File: config.mk
export PLATFORM = ihp-sg13g2
export DESIGN_NAME = svc_rv_mem_arb
export DESIGN_NICKNAME = d
export VERILOG_FILES = /design/src/rtl/svc_rv_mem_arb.sv
export SDC_FILE = /design/constraint.sdc
export NUM_CORES = 1
export LEC_CHECK = 0
export BUFFER_PORTS_ARGS = -buffer_cell sg13g2_buf_2
export CORE_MARGIN = 25
export CORE_UTILIZATION = 45
export CTS_BUF_LIST = sg13g2_buf_4 sg13g2_buf_8
export CTS_CLUSTER_SIZE = 8
export DETAILED_ROUTE_END_ITERATION = 8
export PLACE_DENSITY = 0.82
export SYNTH_ARGS = -nofsm -noshare
export SYNTH_HDL_FRONTEND = slang
export SYNTH_SLANG_ARGS = --single-unit
File: constraint.sdc
create_clock -name clock -period 2 [get_ports clock]
set_input_delay 0.1 -clock clock [delete_from_list [all_inputs] [get_ports clock]]
set_output_delay 0.1 -clock clock [all_outputs]
set_load 0.05 [all_outputs]
File: src/rtl/svc_rv_mem_arb.sv
// Shares one single-port, 1-cycle-latency memory between the svc_rv fetch and data ports.
// Data normally wins. A fetch starved for STARVE_MAX cycles is forced and the displaced data op is replayed.
//   state  | meaning
//   NORMAL | arbitrate fetch vs data each cycle
//   REPLAY | issue the displaced data op, stall the core
module svc_rv_mem_arb #(
  parameter int XLEN       = 32,
  parameter int AW         = 32,
  parameter int STARVE_MAX = 2
) (
  input  logic              clock,
  input  logic              reset,
  input  logic              imem_arvalid,
  input  logic [AW-1:0]     imem_araddr,
  output logic              imem_arready,
  output logic [XLEN-1:0]   imem_rdata,
  output logic              imem_rvalid,
  input  logic              dmem_ren,
  input  logic [AW-1:0]     dmem_raddr,
  output logic [XLEN-1:0]   dmem_rdata,
  input  logic              dmem_we,
  input  logic [AW-1:0]     dmem_waddr,
  input  logic [XLEN-1:0]   dmem_wdata,
  input  logic [XLEN/8-1:0] dmem_wstrb,
  output logic              dmem_stall,
  output logic              mem_ren,
  output logic              mem_we,
  output logic [AW-1:0]     mem_addr,
  output logic [XLEN-1:0]   mem_wdata,
  output logic [XLEN/8-1:0] mem_wstrb,
  input  logic [XLEN-1:0]   mem_rdata
);

  localparam int SW = (STARVE_MAX > 0) ? $clog2(STARVE_MAX + 1) : 1;
  localparam logic [SW-1:0] STARVE_LIM = SW'(STARVE_MAX);

  typedef enum logic {NORMAL, REPLAY} state_t;
  typedef enum logic [1:0] {SRC_NONE, SRC_I, SRC_D} src_t;

  state_t              state, state_next;
  src_t                rd_src, rd_src_next;
  logic [SW-1:0]       starve_cnt, starve_next;
  logic                capture;
  logic                rep_we;
  logic [AW-1:0]       rep_addr;
  logic [XLEN-1:0]     rep_wdata;
  logic [XLEN/8-1:0]   rep_wstrb;
  logic                forced;

  assign forced = imem_arvalid && (starve_cnt == STARVE_LIM);

  always_ff @(posedge clock) begin
    if (reset) begin
      state      <= NORMAL;
      rd_src     <= SRC_NONE;
      starve_cnt <= '0;
      rep_we     <= 1'b0;
      rep_addr   <= '0;
      rep_wdata  <= '0;
      rep_wstrb  <= '0;
    end else begin
      state      <= state_next;
      rd_src     <= rd_src_next;
      starve_cnt <= starve_next;
      if (capture) begin
        rep_we    <= dmem_we;
        rep_addr  <= dmem_we ? dmem_waddr : dmem_raddr;
        rep_wdata <= dmem_wdata;
        rep_wstrb <= dmem_wstrb;
      end
    end
  end

  always_comb begin
    state_next  = state;
    capture     = 1'b0;
    rd_src_next = imem_arready ? SRC_I : (mem_ren ? SRC_D : SRC_NONE);
    starve_next = '0;
    if (imem_arvalid && !imem_arready)
      starve_next = (starve_cnt == STARVE_LIM) ? starve_cnt : starve_cnt + 1'b1;
    case (state)
      NORMAL: if (forced && (dmem_we || dmem_ren)) begin
        state_next = REPLAY;
        capture    = 1'b1;
      end
      REPLAY:  state_next = NORMAL;
      default: state_next = NORMAL;
    endcase
  end

  always_comb begin
    imem_arready = 1'b0;
    dmem_stall   = 1'b0;
    mem_ren      = 1'b0;
    mem_we       = 1'b0;
    mem_addr     = '0;
    mem_wdata    = '0;
    mem_wstrb    = '0;
    if (!reset) begin
      case (state)
        NORMAL: begin
          if (forced || (imem_arvalid && !dmem_we && !dmem_ren)) begin
            imem_arready = 1'b1;
            mem_ren      = 1'b1;
            mem_addr     = imem_araddr;
          end else if (dmem_we) begin
            mem_we    = 1'b1;
            mem_addr  = dmem_waddr;
            mem_wdata = dmem_wdata;
            mem_wstrb = dmem_wstrb;
          end else if (dmem_ren) begin
            mem_ren  = 1'b1;
            mem_addr = dmem_raddr;
          end
        end
        REPLAY: begin
          dmem_stall = 1'b1;
          mem_we     = rep_we;
          mem_ren    = !rep_we;
          mem_addr   = rep_addr;
          mem_wdata  = rep_wdata;
          mem_wstrb  = rep_wstrb;
        end
        default: ;
      endcase
    end
  end

  assign imem_rvalid = (rd_src == SRC_I) && !reset;
  assign imem_rdata  = mem_rdata;
  assign dmem_rdata  = mem_rdata;

endmodule

* Word level (Yosys, flattened, before mapping)
Index checks and enable logic that the tools add are counted.
** Cells by class
- $add $sub $neg :: 1
- Reduce and logical (&&, ||, !) cells :: 15
- Bitwise operators :: 2
- Eq/ne operators :: 2
- Mux-type cells :: 33
** Operators with widths (number)
- 32-bit two-way mux :: 8
- 32-bit case mux with 2 select lines :: 2
- 1-bit two-way mux :: 15
- 4-bit two-way mux :: 3
- 4-bit case mux with 2 select lines :: 1
- 1-bit logical AND :: 6
- 1-bit case mux with 2 select lines :: 3
- 1-bit zero test :: 5
- 2-bit OR reduction :: 2
- 2-bit by 1-bit adder with 2-bit output (second input constant) :: 1
- 2-bit by 1-bit equality test with 1-bit output (second input constant) :: 1
- 2-bit equality test (second input constant) :: 1
- 1-bit logical OR :: 2
- 2-bit two-way mux :: 1
- 1-bit inverter :: 2
** Word-level totals
- Output and inout bits :: 137
- Word-level logic and storage cells :: 61
- Input bits :: 169
- Register bits after elaboration :: 74

* Logic depth before layout (Yosys ltp)
Gate-level depths: netlist of the first run.
- Word-level depth :: 11
- Mapped depth :: 8
- Mapped depth without buffers :: 4

* Worst setup path after synthesis of the first run
OpenSTA, ideal clock, no wires.
- Path type :: in2out
- Start point :: input reset
- End point :: output imem_rvalid
- Setup slack :: 0.888 ns
- Cell stages on the path :: 4
- Data required time :: 1.900 ns
- Path buffers :: 3
- Data arrival time :: 1.012 ns
- Cell sequence :: buf_1 buf_2 buf_1 nor3_1
** Between the ends
- Longest elaborated chain between the ends :: 2
** RTL lines
- start: declaration :: line 12 : input logic reset,
- 1-bit zero test :: line 129 : assign imem_rvalid = (rd_src == SRC_I) && !reset;
- 1-bit logical AND :: line 129
- end: declaration :: line 17 : output logic imem_rvalid,
No other way between the ends.

* Final worst setup path of the first run
- Start point :: register state
- End point :: output mem_addr[16]
** Between the ends
- Longest elaborated chain between the ends :: 3
** RTL lines
- start: declaration :: line 40 : state_t state, state_next;
- start signal: assignment :: line 62 : state <= state_next;
- 1-bit inverter
- 32-bit case mux with 2 select lines * :: line 100 : case (state)
- 32-bit two-way mux * :: line 99 : if (!reset) begin
- end: declaration :: line 28 : output logic [AW-1:0] mem_addr,
Every way passes the cells marked *; elsewhere a longest branch is shown, timed or not.

==> summary.md, run 1 <==
| Metric | Value |
|---|---|
| Netlist cell types | `27` |
| Static Leak | `603 nW` |
| Die height | `195 um` |
| Fmax | `588 MHz` |
| Die width | `195 um` |
| CP Capture Type | `output port` |
| DRC violations left | `0` |
| Post-synth top area share | `38.5%` |
| Most frequent cells in the layout | `213 x buf_2, 90 x a22oi_1, 81 x nand2_1, 74 x dfrbpq_1, 74 x tiehi` |
| N_taps | `0` |
| Largest cells by area after synthesis | `dfrbpq_1 38%, a22oi_1 10%, nand2_1 6.2%, mux2_1 6.2%, buf_1 5.9%` |
| Hold Path Class | `in2reg` |
| Pins over their fanout limit | `1` |
| Via count | `4,924` |
| Core area | `20,100 um2` |
| RSZ-0062 raised after global routing | `no` |
| Die area | `37,900 um2` |
| Hold Buf Count CTS | `0` |
| Most common cell after layout, fill and taps aside | `buf_2` |
| H-tree depth | `4` |
| Netlist Area Pre-Place | `9420 um2` |
| Failing checks | `max-fanout violations` |
| Clock Path Buffers | `2` |
| Number of antenna violations at the first check in global routing | `0` |
| Largest net degree at the start of global routing | `17` |
| Power density over the cells | `314 nW/um2` |
| Clock Root Buffer | `buf_8` |
| Later-pin clock latency in the skew report | `0.22 ns` |
| Status | `complete, but fails checks` |
| CTS resizes | `0` |
| Syn avg cell area | `14.3 um2` |
| Slew HR | `82.9%` |
| IO Pins | `306` |
| CTS tree | `done` |
| R2R setup slack | `0.47 ns` |
| Vias in the first global route | `5,239` |
| Share of post-route cells with drive strength above 1 | `28.4%` |
| Worst-Margin Slew | `0.428 ns` |
| DRT Wirelength | `23,900 um` |
| Fillcell total | `1,128` |
| Initial Util | `46.8%` |
| GRT Util Overall | `8.20%` |
| Clock transition at path regs | `0.03 ns` |
| Critical Path Sink | `mem_addr[16]` |
| WL/cell | `26.1 um` |
| GRT overflow | `0` |
| Register area share after synthesis | `38.5%` |
| Tmin final | `1.70 ns` |
| Synth Instances | `658` |
| # rows | `37` |
| Final setup vio count | `0` |
| Fin crit share | `85.0%` |
| Vias per cell | `5.36` |
| Crit. Startpoint | `state$_SDFF_PP0_` |
| Yosys warns | `1` |
| Critical Path AT | `1.60 ns` |
| R2r endpoint | `rep_addr[16]$_SDFFE_PP0P_` |
| Initial DRC count | `267` |
| Max Cap Viol | `0` |
| Nets | `1,083` |
| Reg-to-reg critical path startpoint | `starve_cnt[1]$_SDFFE_PP0N_` |
| Sinks on Clock Net | `74` |
| #FFs+latches synth | `74` |
| Startpoint types | `flop` |
| Worst Path Required | `1.90 ns` |
| Area grow syn2layout | `22.3%` |
| Classification of the worst setup path | `reg2out` |
| R2R depth | `6` |
| Peak VDD IR | `5.02 mV` |
| Routed Antenna Nets | `0` |
| Setup_tns | `0 ns` |
| First-pass GRT wire length | `35,700 um` |
| Hpwl dp | `20,200 um` |
| Antenna fix cells | `0` |
| Hold Fails Final Rpt | `0` |
| Post-CTS Setup Inserts | `0` |
| I/O Buffers | `209` |
| Crit Path Max Fanout | `8` |
| Fin. max-slew vios | `0` |
| TritonRoute pass-1 iters | `4` |
| Layout Skew | `0.00519 ns` |
| Largest area contributor in the netlist | `dfrbpq_1` |
| Total Power | `3.62 mW` |
| GP Congestion | `0.595` |
| CTS Buf Count | `17` |
==> per-layer routing <==
| metal | GRT usage [%] | routed length, um |
|---|---|---|
| Metal3 | 14.4 | 11400 |
| Metal4 | 0.217 | 420 |
| Metal5 | 0 | 36 |
| Metal2 | 18.6 | 12000 |
==> synthesized netlist by cell type (all sizes together) <==
| library cell | number |
|---|---|
| nand2 | 81 |
| xor2 | 1 |
| nor2b | 1 |
| or2 | 2 |
| a21o | 1 |
| nand3b | 3 |
| nor4 | 1 |
| nor3 | 18 |
| nor2 | 52 |
| dfrbpq | 74 |
| inv | 62 |
| and3 | 36 |
| tiehi | 1 |
| o21ai | 9 |
| nand2b | 39 |
| a21oi | 33 |
| mux2 | 32 |
| buf | 122 |
| a22oi | 90 |
==> how the worst min path moves through the flow <==
| stage | from | slack (ns) | endpoint | depth (start not counted) |
|---|---|---|---|---|
| 2_1_floorplan | dmem_wdata[0] | 0.21 | rep_wdata[0]$_SDFFE_PP0P_ | 2 |
| 3_3_place_gp | mem_rdata[29] | 0.20 | dmem_rdata[29] | 0 |
| 3_5_place_dp | mem_rdata[29] | 0.20 | dmem_rdata[29] | 0 |
| 4_1_cts | dmem_wdata[0] | 0.04 | rep_wdata[0]$_SDFFE_PP0P_ | 3 |
| 5_1_grt | dmem_wdata[17] | 0.03 | rep_wdata[17]$_SDFFE_PP0P_ | 3 |
| 6_report | dmem_wdata[1] | 0.05 | rep_wdata[1]$_SDFFE_PP0P_ | 3 |
==> worst max-delay path, cell delays in order, from the launching register on <==
cell	delay [ns]
dfrbpq_1	0.22
nor2_1	0.18
buf_1	0.20
buf_1	0.17
buf_1	0.18
and3_1	0.16
a22oi_1	0.07
nand2_1	0.06
buf_2	0.15
==> sequential cells by signal (all words and copies together) (netlist names) <==
signal,cells
rep_addr,32
rep_wdata,32
rep_wstrb,4
rd_src,2
starve_cnt,2
rep_we,1
state,1
==> report_power, final <==
group / internal, mW / total [mW] / switching, mW
combinational: 0.213 / 0.549 / 0.336
sequential: 2.04 / 2.04 / 0.00871
clock: 0.626 / 1.03 / 0.399
==> final cells by class <==
class                      count  area (um2)  area share [%]
multi-input combinational    399        4110            35.7
sequential                    74        3630            31.5
timing repair buffer         286        2480            21.5
tie                           74         537            4.66
clock buffer                  17         401            3.48
inverter                      62         339            2.95
clock inverter                 6        32.7           0.284
==> cells by family (layout without fill, tap and decap cells) <==
logic type | after synthesis | count (layout) | synth area share, %
buf+inv | 184 | 371 | 17.9
compound gates | 133 | 133 | 14.8
other cells | 1 | 74 | 0.0771
mux | 32 | 32 | 6.16
simple gates | 233 | 233 | 22.5
xor+xnor | 1 | 1 | 0.154
flops | 74 | 74 | 38.5
==> metrics by stage <==
| stage | cells | setup slack (ns) | hold slack [ns] | instance area (um2) | util, % |
|---|---|---|---|---|---|
| after global routing | 918 | 0.197 | 0.0348 | 11500 | 57.2 |
| after detailed placement | 895 | 0.438 | 0.200 | 11100 | 55.0 |
| after global placement | 895 | 0.457 | 0.200 | 11100 | 55.0 |
| after floorplan | 731 | 0.888 | 0.206 | 9950 | - |
| after CTS | 918 | 0.322 | 0.0386 | 11500 | 57.2 |
| final | 918 | 0.300 | 0.0547 | 11500 | 57.2 |
Power figures use the tool's default switching activity.
==> run 2: changes to the inputs <==
clock period = 1.6 ns   (was 2 ns; I/O delays follow)
==> run 2 against run 1 <==
  * The run still ends with max-fanout violations unresolved
  * First-iteration DRC count increased by 45%
  * Global-route usage about the same
  * Clock power increased by 25%
  * Highest routed layer unchanged
==> summary.md, run 2 (synthesis gave the netlist of run 1 again) <==
| Metric | Value |
|---|---|
| Status | `complete, but fails checks` |
| Failing checks | `max-fanout violations` |
| Int Power | `3.60 mW` |
| CTS tree | `done` |
| Power density over the cells | `391 nW/um2` |
| Hold Path Class | `in2reg` |
| Clock power frac | `28.4%` |
| Sinks on Clock Net | `74` |
| I/O Buffers | `209` |
| Die width | `195 um` |
| Clock Path Buffers | `2` |
| Most common cell on crit path | `buf_2` |
| First-pass GRT wire length | `35,900 um` |
| Cells along the critical path | `nor2_2 -> buf_2 -> buf_1 -> buf_4 -> and3_1 -> a22oi_1 -> nand2_1 -> buf_2` |
| # rows | `37` |
| Core area | `20,100 um2` |
| Final core occ | `57.6%` |
| Peak VDD IR | `6.36 mV` |
| DRT Metal2 WL | `12,000 um` |
| IO Pins | `306` |
| Tmin final | `1.49 ns` |
| Number of antenna violations at the first check in global routing | `0` |
| Hpwl dp | `20,200 um` |
| Initial Util | `46.8%` |
| Fin. max-slew vios | `0` |
| Placed cells | `894` |
| DRC violations left | `0` |
| DR top layer | `Metal5` |
| N_taps | `0` |
| Post-Layout Cell Count | `922` |
| GRT Util Overall | `8.20%` |
| Slew HR | `87.5%` |
| Crit Path Max Fanout | `8` |
| Startpoint types | `flop` |
| Vias in the first global route | `5,167` |
| Hold_ws | `0.0326 ns` |
| Nets | `1,087` |
| Fmax | `673 MHz` |
| TritonRoute pass-1 iters | `5` |
| Most common cell after layout, fill and taps aside | `buf_2` |
| GP Congestion | `0.585` |
| Fillcell total | `1,158` |
| Multi-input logic area | `4110 um2` |
| Hold Buf Count CTS | `0` |
| CP Capture Type | `output port` |
| CTS Buf Count | `17` |
| Antenna fix cells | `0` |
| Clock transition at path regs | `0.03 ns` |
| Top Registers | `rep_addr (32), rep_wdata (32), rep_wstrb (4)` |
| Critical Path AT | `1.41 ns` |
| Final setup vio count | `0` |
| Hold Fails Final Rpt | `0` |
| Layout Skew | `0.00498 ns` |
| Later-pin clock latency in the skew report | `0.23 ns` |
| Largest net degree at the start of global routing | `17` |
| GRT overflow | `0` |
| Initial DRC count | `387` |
| R2R setup slack | `0.20 ns` |
| Net Switching | `0.933 mW` |
| Slowest-stage cell, CP | `dfrbpq_1` |
| Most frequent cells in the layout | `224 x buf_2, 90 x a22oi_1, 81 x nand2_1, 74 x dfrbpq_1, 74 x tiehi` |
| Die area | `37,900 um2` |
| Crit. Startpoint | `state$_SDFF_PP0_` |
| Clock Root Buffer | `buf_8` |
| Metal4 WL | `316 um` |
| Comb pwr share | `15.2%` |
| Sw frac | `20.6%` |
| Register share of total power | `56.4%` |
| Max Cap Viol | `0` |
| Reg-to-reg critical path startpoint | `starve_cnt[0]$_SDFFE_PP0N_` |
| H-tree depth | `4` |
| Routed Metal3 length | `11,500 um` |
| Die height | `195 um` |
| Worst-Margin Slew | `0.313 ns` |
| Max incr delay on CP | `0.23 ns` |
| Register area | `3630 um2` |
| Fin crit share | `92.8%` |
| Total Power | `4.53 mW` |
| Worst Path Required | `1.52 ns` |
| Share of post-route cells with drive strength above 1 | `30.0%` |
| Area grow syn2layout | `23.1%` |
| WL/cell | `25.9 um` |
| Classification of the worst setup path | `reg2out` |
| Hold path start | `dmem_wdata[23]` |
| Static Leak | `597 nW` |
| DRT Wirelength | `23,800 um` |
| Pins over their fanout limit | `1` |
| Via count | `4,903` |
| Routed Antenna Nets | `0` |
| Vias per cell | `5.32` |
run 2: cell count changes in the layout (fill, tap and decap cells not counted):
| cell | delta |
|---|---|
| buf_4 | +1 |
| and3_2 | +2 |
| nor2_2 | +1 |
| buf_8 | +1 |
| buf_2 | +11 |
| nor2_1 | -1 |
| and3_1 | -2 |
| buf_1 | -9 |
run 2: power groups by stage:
stage	sequential, mW	combinational [mW]	clock [mW]
floorplan	2.57	0.622	0
global placement	2.58	0.675	0
detailed placement	2.58	0.683	0
CTS	2.55	0.685	1.31
global route	2.55	0.743	1.39
finish	2.55	0.689	1.29
run 2: final timing paths:
check | to | cells after the start
max | mem_addr[30] | 8
min | rep_wdata[23]$_SDFFE_PP0P_ | 3
max reg2reg | rep_addr[30]$_SDFFE_PP0P_ | 7
min reg2reg | rep_wdata[24]$_SDFFE_PP0P_ | 2
run 2: worst max-delay path, delay by kind of cell, from the launching register on:
kind	cells	cell delay, ns
compound gates	1	0.06
simple gates	3	0.34
flops	1	0.23
buf+inv	4	0.56
run 2: cell type report:
type,instances,share of cell area [%]
Inverter,62,2.93
Multi-Input combinational cell,399,35.5
Sequential cell,74,31.3
Clock inverter,6,0.282
Tie cell,74,4.63
Clock buffer,17,3.46
Timing Repair Buffer,290,22.0
run 2: metal layers:
metal,vias up,GRT usage (%)
Metal3,82,14.1
Metal1,2639,-
Metal2,2178,19.0
Metal5,-,0
Metal4,4,0.172
run 2: per-stage QoR:
stage	setup TNS (ns)	instance area (um2)	setup slack, ns
after floorplan	0	9950	0.528
after global routing	-0.00944	11600	-0.00850
after global placement	0	11100	0.244
after CTS	0	11600	0.000585
final	0	11600	0.115
after detailed placement	0	11100	0.164
run 2: what timing repair did:
item / CTS / global route
resized for setup: 1 / 5
hold endpoints to repair: 0 / 0
setup buffers: 0 / 5
endpoints found under the setup margin: 11 / 26
pin swaps: 0 / 1
gates cloned: 0 / 0
